--- config.mk ---
export PLATFORM = ihp-sg13g2
export DESIGN_NAME = async_fifo_wptr_ctrl
export DESIGN_NICKNAME = d
export VERILOG_FILES = /design/src/rtl/async_fifo_wptr_ctrl.sv
export SDC_FILE = /design/constraint.sdc
export NUM_CORES = 1
export LEC_CHECK = 0
export CAP_MARGIN = 20
export CORE_AREA = 18 18 81 84
export CTS_CLUSTER_DIAMETER = 40
export DETAILED_ROUTE_END_ITERATION = 16
export DIE_AREA = 0 0 99 102
export DONT_BUFFER_PORTS = 1
export PLACE_DENSITY = 0.76
export SETUP_SLACK_MARGIN = 0.02
export SLEW_MARGIN = 20
export SYNTH_ARGS = -nofsm -noshare
export SYNTH_HDL_FRONTEND = slang
export SYNTH_SLANG_ARGS = --single-unit
--- constraint.sdc ---
create_clock -name wclk -period 1.3 [get_ports wclk]
set_input_delay 0.13 -clock wclk [delete_from_list [all_inputs] [get_ports wclk]]
set_output_delay 0.13 -clock wclk [all_outputs]
set_load 0.05 [all_outputs]
--- src/rtl/async_fifo_wptr_ctrl.sv ---
// Write-domain pointer/flag controller for an async FIFO: binary and Gray write
// pointers, registered full/almost-full flags, occupancy estimate and sticky overflow.
module async_fifo_wptr_ctrl #(
    parameter int ADDR_W    = 3,
    parameter int AF_MARGIN = 2
) (
    input  logic              wclk,
    input  logic              wrst_n,
    input  logic              winc,
    input  logic [ADDR_W:0]   wq2_rptr,
    output logic              wen,
    output logic [ADDR_W-1:0] waddr,
    output logic [ADDR_W:0]   wptr,
    output logic              wfull,
    output logic              walmost_full,
    output logic [ADDR_W:0]   wcount,
    output logic              woverflow
);

    localparam int              DEPTH    = 1 << ADDR_W;
    localparam logic [ADDR_W:0] AF_LEVEL = (ADDR_W + 1)'(DEPTH - AF_MARGIN);

    logic [ADDR_W:0] wbin_q, wbin_d;
    logic [ADDR_W:0] wptr_q, wptr_d;
    logic [ADDR_W:0] wcount_q, wcount_d;
    logic            wfull_q, wfull_d;
    logic            walmost_full_q, walmost_full_d;
    logic            woverflow_q, woverflow_d;
    logic [ADDR_W:0] rbin;
    logic [ADDR_W:0] full_gray;

    // Gated by the registered flag, so a read freeing space this cycle cannot
    // admit a write until the flag itself has dropped.
    assign wen = winc & ~wfull_q;

    always_comb begin
        rbin = '0;
        for (int i = 0; i <= ADDR_W; i++) begin
            rbin[i] = ^(wq2_rptr >> i);
        end
    end

    // Full when the write pointer is exactly one lap ahead: top two Gray bits inverted.
    assign full_gray = {~wq2_rptr[ADDR_W:ADDR_W-1], wq2_rptr[ADDR_W-2:0]};

    always_comb begin
        wbin_d         = wbin_q + {{ADDR_W{1'b0}}, wen};
        wptr_d         = wbin_d ^ (wbin_d >> 1);
        wcount_d       = wbin_d - rbin;
        wfull_d        = (wptr_d == full_gray);
        walmost_full_d = (wcount_d >= AF_LEVEL);
        woverflow_d    = woverflow_q | (winc & wfull_q);
    end

    always_ff @(posedge wclk or negedge wrst_n) begin
        if (!wrst_n) begin
            wbin_q         <= '0;
            wptr_q         <= '0;
            wcount_q       <= '0;
            wfull_q        <= 1'b0;
            walmost_full_q <= 1'b0;
            woverflow_q    <= 1'b0;
        end else begin
            wbin_q         <= wbin_d;
            wptr_q         <= wptr_d;
            wcount_q       <= wcount_d;
            wfull_q        <= wfull_d;
            walmost_full_q <= walmost_full_d;
            woverflow_q    <= woverflow_d;
        end
    end

    assign waddr        = wbin_q[ADDR_W-1:0];
    assign wptr         = wptr_q;
    assign wcount       = wcount_q;
    assign wfull        = wfull_q;
    assign walmost_full = walmost_full_q;
    assign woverflow    = woverflow_q;

endmodule

==> flow_summary.toml, run 1 <==
[outcome]
status = "finished clean"

[floorplanning]
rows = 17
initial_core_util = 0.501
dieArea_um2 = 10100
core_um2 = 4010
chipWidth_um = 99
die_y_um = 102
boundaryPins = 22
nWellTaps = 0

[finish]
final_common_cell = "buf_1"
stdcell_count = 167
final_nets = 175
antenna_cells = 0
final_cell_area_um2 = 2250
mostFrequentLayoutCells = "buf_1, xnor2_1, nand3_1, nand2_1, dfrbpq_1"
drive_gt1_frac = 0.126
areaGrowthSynthToFinish_pct = 11.9

[placement]
place_area_um2 = 2070
io_buffers = 0
place_ws_ns = 0.00480
place_inst = 152
place.gp.congestion = 0.459
dp_hpwl_um = 3040

[sta]
min_period_ns = 1.26
setup-violations-final = 0
hold_violations = 0
relSlewSlack = 0.878
rsz0062_at_grt = "true"
drv_fanout = 0
timing.fmax_mhz = 794
skew_ns = 0.00378
finalCritPeriodShare = 0.969
slew_viol_final = 0
setup_tns_ns = 0
fin_ws_ns = 0.0398
max_slew.worst_pin.slew_ns = 0.307

[yosys]
synth_cell_type_count = 27
synthXorXnorAreaFrac = 0.145
muxShareOfSynthArea = 0.0452
syn_area_um2 = 2010
netlist_instances = 139
yosys_warnings = 1
synth-compound-area-share = 0.103
ys_ff_latch = 14
synth_comb_area_leader = "simple AND/OR/NAND/NOR gates"
synth_nets = 146
ys_seq_area_frac = 0.341
yosys.area_share.simple = 0.276
avgSynthCellArea_um2 = 14.4

[route]
wl_per_cell_um = 23.3
dr.first_iter.drc_count = 111
drt_pass1_iterations = 4
wl_um = 3900
via_count = 1092
drc_errors = 0
antenna_left = 0
viasPerCell = 6.54

[setup_path]
rr_startpoint = "wfull"
worst_setup_path_end_kind = "flip-flop"
cp.required_ns = 1.36
critPathKind = "flip-flop to flip-flop"
cp_max_fo = 6
r2r_cells = 8
r2r_slack_ns = 0.04
cp.arrival_ns = 1.32
r2r-end = "wcount[3]"
cp-start-kind = "flip-flop"

[job]
maxCapViolations = 0

[global_route]
grt_pass1_vias = 982
antenna_found_initial = 0
grt_pass1_wl_um = 6180
grt_max_degree = 17
track_usage = 0.0547
gr-total-overflow = 0

[clocking]
htreeDepth = 1
clk_latency_ns = 0.17
clock-root-buffer = "buf_2"
cts.clk_slew.worst_paths_ns = 0.07
cts_buffer_depth = 2
tritoncts = "built"
cts.sinks = 14
cts_buffers = 3

[min_path]
hp-class = "input pin to asynchronous set/reset pin"

[power]
irDropWorstVdd_v = 0.00678
power_leakage_nw = 121
powerDensity_nw_per_um2 = 1160
## worst max-delay path, cell delays in order (launching register included)
cell,delay [ns]
dfrbpq_2,0.20
nand2b_2,0.12
buf_2,0.09
nor2_2,0.08
xnor2_1,0.23
or2_1,0.16
mux2_1,0.11
nand3_1,0.08
xor2_1,0.10
## power by group
part / internal, mW / total (mW) / switching [mW]
combinational: 0.540 / 1.28 / 0.741
sequential: 0.892 / 1.19 / 0.297
clock: 0.0548 / 0.131 / 0.0760
## Yosys cell counts
cell type | instances | share of area
a21o_1 | 2 | 0.013
a21oi_1 | 6 | 0.027
a221oi_1 | 1 | 0.0072
a22oi_1 | 2 | 0.011
and3_1 | 2 | 0.013
and4_1 | 2 | 0.014
buf_1 | 7 | 0.025
buf_16 | 1 | 0.023
buf_2 | 2 | 0.0090
buf_8 | 1 | 0.012
dfrbpq_1 | 14 | 0.34
inv_1 | 8 | 0.022
mux2_1 | 5 | 0.045
nand2_1 | 12 | 0.043
nand2_2 | 1 | 0.0054
nand2b_1 | 4 | 0.018
nand3_1 | 12 | 0.054
nand3b_1 | 1 | 0.0063
nand4_1 | 3 | 0.016
nor2_1 | 8 | 0.029
nor2_2 | 1 | 0.0054
nor3_1 | 4 | 0.018
nor4_1 | 8 | 0.043
o21ai_1 | 10 | 0.045
or2_1 | 2 | 0.0090
xnor2_1 | 16 | 0.12
xor2_1 | 4 | 0.029
## repair_timing
action,in CTS,in global routing
pin swaps,5,6
resized for setup,3,6
setup buffers,3,8
hold buffers,0,0
setup endpoints to repair,1,5
## how the worst max path moves through the flow
stage / from / end / slack, ns
floorplan: wfull / wcount[3] / -0.03
global placement: wfull / wcount[3] / 0.05
detailed placement: wfull / wcount[3] / 0.005
CTS: wfull / wcount[3] / 0.03
global route: wfull / walmost_full / -0.07
finish: wfull / wcount[3] / 0.04
## routing by layer
layer,track usage,vias up,wire length (um)
Metal1,-,548,-
Metal5,0,-,0
Metal3,0.0747,54,1590
Metal4,0,0,283
Metal2,0.152,490,2030
## logic make-up after synthesis
logic type,Yosys count
and+or+nand+nor,60
AOI/OAI and AO/OA,21
xor gates and xnor gates,20
buffers and inverters,19
DFF,14
muxes,5
## area by class of cell
class | count | area, um2
inverters | 8 | 47.2
flip-flops and latches | 14 | 691
repair buffers | 35 | 294
clock buffers | 4 | 34.5
fillers | 226 | 1760
multi-input cells | 106 | 1180
## registers in the layout (all words and copies together), names as in the netlist
register      cells
wfull             1
wbin_q            4
wcount            4
walmost_full      1
wptr              3
woverflow         1
## stage by stage
step | total power [mW] | util | hold WS [ns]
6_report | 2.60 | 0.561 | 0.0513
5_1_grt | 2.76 | 0.561 | 0.0372
3_3_place_gp | 2.32 | 0.517 | 0.234
2_1_floorplan | 2.13 | - | 0.227
4_1_cts | 2.53 | 0.539 | 0.0527
3_5_place_dp | 2.37 | 0.517 | 0.233
Note: power is estimated with default switching activity, not from simulation.
==> inputs of run 2 (changes only) <==
--- a/config.mk
+++ b/config.mk
@@ -6,12 +6,14 @@
 export NUM_CORES = 1
 export LEC_CHECK = 0
 export CAP_MARGIN = 20
-export CORE_AREA = 18 18 81 84
+export CELL_PAD_IN_SITES_DETAIL_PLACEMENT = 1
+export CELL_PAD_IN_SITES_GLOBAL_PLACEMENT = 2
+export CORE_MARGIN = 18
+export CORE_UTILIZATION = 36
 export CTS_CLUSTER_DIAMETER = 40
 export DETAILED_ROUTE_END_ITERATION = 16
-export DIE_AREA = 0 0 99 102
 export DONT_BUFFER_PORTS = 1
-export PLACE_DENSITY = 0.76
+export PLACE_DENSITY = 0.82
 export SETUP_SLACK_MARGIN = 0.02
 export SLEW_MARGIN = 20
 export SYNTH_ARGS = -nofsm -noshare
==> run 2 against run 1 <==
- the flow now finishes with violations (negative setup slack)
- sequential cell count unchanged
- non-clock buffer count up 5
- worst setup slack worse by 0.057 ns
- highest routed layer unchanged
- sequential power about the same
- hold slack better by 0.0011 ns
- total power up 3.4%
- critical path type unchanged
- global-route usage down 0.38 points
- core utilization down 13 points
- final cell count up 3.0%
==> flow_summary.toml, run 2 (synthesis results as in run 1) <==
[outcome]
status = "finished with violations"
violations = "negative setup slack"

[setup_path]
cp.required_ns = 1.35
r2r-end = "walmost_full"
cp_cell_sequence = "nand2b_2 > buf_2 > nor2_2 > xnor2_1 > buf_2 > or2_1 > nand3_1 > o21ai_1 > a21oi_1"
cp.buffers_inverters = 2
crit_top_cell = "buf_2"
worst_setup_path_end_kind = "flip-flop"
cp_max_fo = 4
cp.arrival_ns = 1.37
r2r_slack_ns = -0.02
rr_startpoint = "wfull"
slowest_delay_ns = 0.19
critPathKind = "flip-flop to flip-flop"
cp-start-kind = "flip-flop"
crit_slowest_cell = "dfrbpq_2"
cp_top_family = "simple AND/OR/NAND/NOR gates"
r2r_cells = 9

[floorplanning]
initial_core_util = 0.376
chipWidth_um = 111
rows = 19
boundaryPins = 22
dieArea_um2 = 12300
nWellTaps = 0
die_y_um = 111
core_um2 = 5340

[clocking]
clk_latency_ns = 0.17
cts.clk_slew.worst_paths_ns = 0.04
clock-root-buffer = "buf_4"
cts_buffer_depth = 2
cts_buffers = 3
cts_hold_buf = 0
tritoncts = "built"
cts.sinks = 14
htreeDepth = 1

[global_route]
grt_pass1_vias = 1071
track_usage = 0.0509
antenna_found_initial = 0
grt_pass1_wl_um = 7020
gr-total-overflow = 0
grt_max_degree = 17

[power]
irDropWorstVdd_v = 0.00377
pwr-share-comb = 0.484
seqPwrFrac = 0.452
powerDensity_nw_per_um2 = 1160
clkPwrFrac = 0.064
p_sw_frac = 0.421
finalPower_mw = 2.69
switchingPower_mw = 1.13
p_int_mw = 1.56
power_leakage_nw = 181

[sta]
skew_ns = 0.00138
setup_tns_ns = -0.0388
max_slew.worst_pin.slew_ns = 0.275
hold_violations = 0
min_period_ns = 1.32
timing.fmax_mhz = 759
slew_viol_final = 0
drv_fanout = 0
rsz0062_at_grt = "true"
relSlewSlack = 0.890
finalCritPeriodShare = 1.01
fin_ws_ns = -0.0175
hold_slack_ns = 0.0524
setup-violations-final = 3

[route]
wl_um = 4290
dr.first_iter.drc_count = 58
via_count = 1072
drt_pass1_iterations = 4
drc_errors = 0
viasPerCell = 6.23
wl_per_cell_um = 24.9
antenna_left = 0

[placement]
dp_hpwl_um = 3430
place.gp.congestion = 0.444
io_buffers = 0
place_inst = 155

[finish]
drive_gt1_frac = 0.151
final_nets = 180
areaGrowthSynthToFinish_pct = 15.1
antenna_cells = 0
mostFrequentLayoutCells = "buf_1, xnor2_1, nand3_1, nand2_1, dfrbpq_1"
stdcell_count = 172
final_common_cell = "buf_1"

[min_path]
hp-class = "input pin to asynchronous set/reset pin"

[job]
maxCapViolations = 0
-- run 2: worst max path at each step --
| stage | from | end | slack [ns] | depth (start not counted) |
|---|---|---|---|---|
| after floorplan | wfull | wcount[3] | -0.03 | 8 |
| after global placement | wfull | wcount[0] | 0.006 | 6 |
| after detailed placement | wfull | wcount[0] | -0.06 | 6 |
| after CTS | wfull | walmost_full | 0.02 | 8 |
| after global routing | wfull | wcount[3] | -0.11 | 9 |
| final | wfull | walmost_full | -0.02 | 9 |
-- run 2: through the flow --
stage	worst slack (ns)	util	cell area, um2
CTS	0.0179	0.415	2220
global route	-0.109	0.433	2310
floorplan	-0.0320	-	2070
global placement	0.00648	0.393	2100
detailed placement	-0.0574	0.393	2100
finish	-0.0175	0.433	2310
-- run 2: per-layer routing --
layer	part of all wire	GRT usage	wire length, um
Metal5	0	0	0
Metal4	0.017	0	73
Metal3	0.39	0.0648	1650
Metal2	0.60	0.150	2560
-- run 2: timing repair --
item,CTS,global route
resized for setup,3,10
setup buffers,7,6
endpoints found under the setup margin,3,6
pin swaps,7,9
-- run 2: power groups by stage --
| stage | Combinational [mW] | Sequential [mW] | Clock, mW |
|---|---|---|---|
| after floorplan | 0.857 | 1.27 | 0 |
| after global placement | 1.12 | 1.23 | 0 |
| after detailed placement | 1.17 | 1.23 | 0 |
| after CTS | 1.22 | 1.22 | 0.175 |
| after global routing | 1.44 | 1.24 | 0.189 |
| final | 1.30 | 1.22 | 0.171 |
-- run 2: cell type report --
cell class / instances / area [um2]
clock buffer: 4 / 50.8
fill: 397 / 3030
inverter: 8 / 50.8
multi-input combinational: 106 / 1180
sequential: 14 / 691
timing repair buffer: 40 / 337
==> inputs of run 3 (changes only) <==
--- a/config.mk
+++ b/config.mk
@@ -9,11 +9,11 @@
 export CELL_PAD_IN_SITES_DETAIL_PLACEMENT = 1
 export CELL_PAD_IN_SITES_GLOBAL_PLACEMENT = 2
 export CORE_MARGIN = 18
-export CORE_UTILIZATION = 36
+export CORE_UTILIZATION = 43
 export CTS_CLUSTER_DIAMETER = 40
 export DETAILED_ROUTE_END_ITERATION = 16
 export DONT_BUFFER_PORTS = 1
-export PLACE_DENSITY = 0.82
+export PLACE_DENSITY = 0.91
 export SETUP_SLACK_MARGIN = 0.02
 export SLEW_MARGIN = 20
 export SYNTH_ARGS = -nofsm -noshare
==> constraint.sdc (replaced) <==
create_clock -name wclk -period 1.56 [get_ports wclk]
set_input_delay 0.156 -clock wclk [delete_from_list [all_inputs] [get_ports wclk]]
set_output_delay 0.156 -clock wclk [all_outputs]
set_load 0.05 [all_outputs]
==> run 3 against run 2 <==
- clock-buffer cell count decreased by 1
- register-to-register slack improved by 0.16 ns
- the flow now finishes without violations
- via count decreased by 7.2%
==> flow_summary.toml, run 3 (synthesis results as in run 1) <==
[clocking]
cts.clk_slew.worst_paths_ns = 0.07
clock-root-buffer = "buf_2"
tritoncts = "built"
cts_buffers = 3
cts_buffer_depth = 2
cts.sinks = 14
cts_hold_buf = 0
clk_latency_ns = 0.17
htreeDepth = 1

[route]
dr_wl_metal3_um = 1830
antenna_left = 0
dr.first_iter.drc_count = 88
viasPerCell = 6.68
dr_wl_metal4_um = 16
drc_errors = 0
metal2Wirelength_um = 2080
wl_um = 3930
drt_pass1_iterations = 4
wl_per_cell_um = 26.4
via_count = 995

[global_route]
track_usage = 0.0503
gr-total-overflow = 0
grt_pass1_wl_um = 6350
antenna_found_initial = 0
grt_pass1_vias = 1026
grt_max_degree = 17

[finish]
areaGrowthSynthToFinish_pct = 1.63
fin_util = 0.469
final_cell_area_um2 = 2040
final_common_cell = "xnor2_1"
mostFrequentLayoutCells = "xnor2_1, buf_1, dfrbpq_1"
stdcell_count = 149
antenna_cells = 0
drive_gt1_frac = 0.0604
final_nets = 158

[placement]
place.gp.congestion = 0.447
place_area_um2 = 1980
io_buffers = 0
dp_hpwl_um = 3220
place_inst = 143

[floorplanning]
core_um2 = 4350
dieArea_um2 = 10900
boundaryPins = 22
die_y_um = 104
chipWidth_um = 104
initial_core_util = 0.462
rows = 17
nWellTaps = 0

[sta]
finalCritPeriodShare = 0.911
hold_violations = 0
setup_tns_ns = 0
min_period_ns = 1.42
relSlewSlack = 0.874
timing.fmax_mhz = 704
max_slew.worst_pin.slew_ns = 0.316
setup-violations-final = 0
skew_ns = 0.00215
drv_fanout = 0
hold_slack_ns = 0.0804
rsz0062_at_grt = "false"
slew_viol_final = 0

[power]
powerDensity_nw_per_um2 = 1010
irDropWorstVdd_v = 0.00421
power_leakage_nw = 136

[setup_path]
worst_setup_path_end_kind = "flip-flop"
critPathKind = "flip-flop to flip-flop"
r2r_cells = 9
cp.required_ns = 1.60
r2r-end = "wfull"
cp_max_fo = 6
rr_startpoint = "wfull"
r2r_slack_ns = 0.14
cp-start-kind = "flip-flop"
cp.arrival_ns = 1.46

[job]
maxCapViolations = 0

[min_path]
hp-class = "input pin to asynchronous set/reset pin"

[outcome]
status = "finished clean"
[run 3: changes by cell type in the layout (fill, tap and decap cells not counted), moves of 2 or more]
cell	before	now
dfrbpq_1	11	14
buf_4	3	0
dfrbpq_2	3	0
buf_8	2	0
inv_1	6	8
buf_2	8	6
buf_1	31	15
[run 3: how the worst max path moves through the flow]
stage	start	to	slack, ns	cells after the start
after CTS	wfull	walmost_full	0.10	9
after floorplan	wfull	walmost_full	0.05	10
after global routing	wfull	wfull	0.003	9
after global placement	wfull	walmost_full	0.19	9
final	wfull	wfull	0.14	9
after detailed placement	wq2_rptr[3]	wcount[3]	0.12	7
[run 3: per-layer routing]
metal | part of all wire | track usage | vias up
Metal3 | 0.47 | 0.0821 | 8
Metal5 | 0 | 0 | -
Metal1 | - | - | 514
Metal4 | 0.0041 | 0 | 0
Metal2 | 0.53 | 0.124 | 473
[run 3: power breakdown]
part	switching, mW	internal, mW
registers	0.250	0.737
logic	0.588	0.383
clock network	0.0608	0.0385
total	0.899	1.16
[run 3: timing repair]
item / in CTS / in global routing
resized for setup: 0 / 2
endpoints found under the setup margin: 0 / 3
setup buffers: 0 / 3
[run 3: final cells by class]
type                       instances  area, um2
inverter                           8       43.5
clock buffer                       3       27.2
fill                             328       2310
multi-input combinational        106       1150
sequential                        14        686
timing repair buffer              18        136
[run 3: worst max-delay path, stage by stage, from the launching register on]
cell      delay, ns
dfrbpq_1       0.19
nand2b_1       0.11
buf_1          0.15
nor2_2         0.10
buf_1          0.17
xnor2_1        0.13
mux2_1         0.19
a22oi_1        0.10
o21ai_1        0.07
a21oi_1        0.08
[run 3: metrics by stage]
step | power [mW] | setup WS [ns]
2_1_floorplan | 1.73 | 0.0516
3_3_place_gp | 1.91 | 0.185
3_5_place_dp | 1.94 | 0.119
4_1_cts | 2.04 | 0.102
5_1_grt | 2.21 | 0.00258
6_report | 2.06 | 0.139
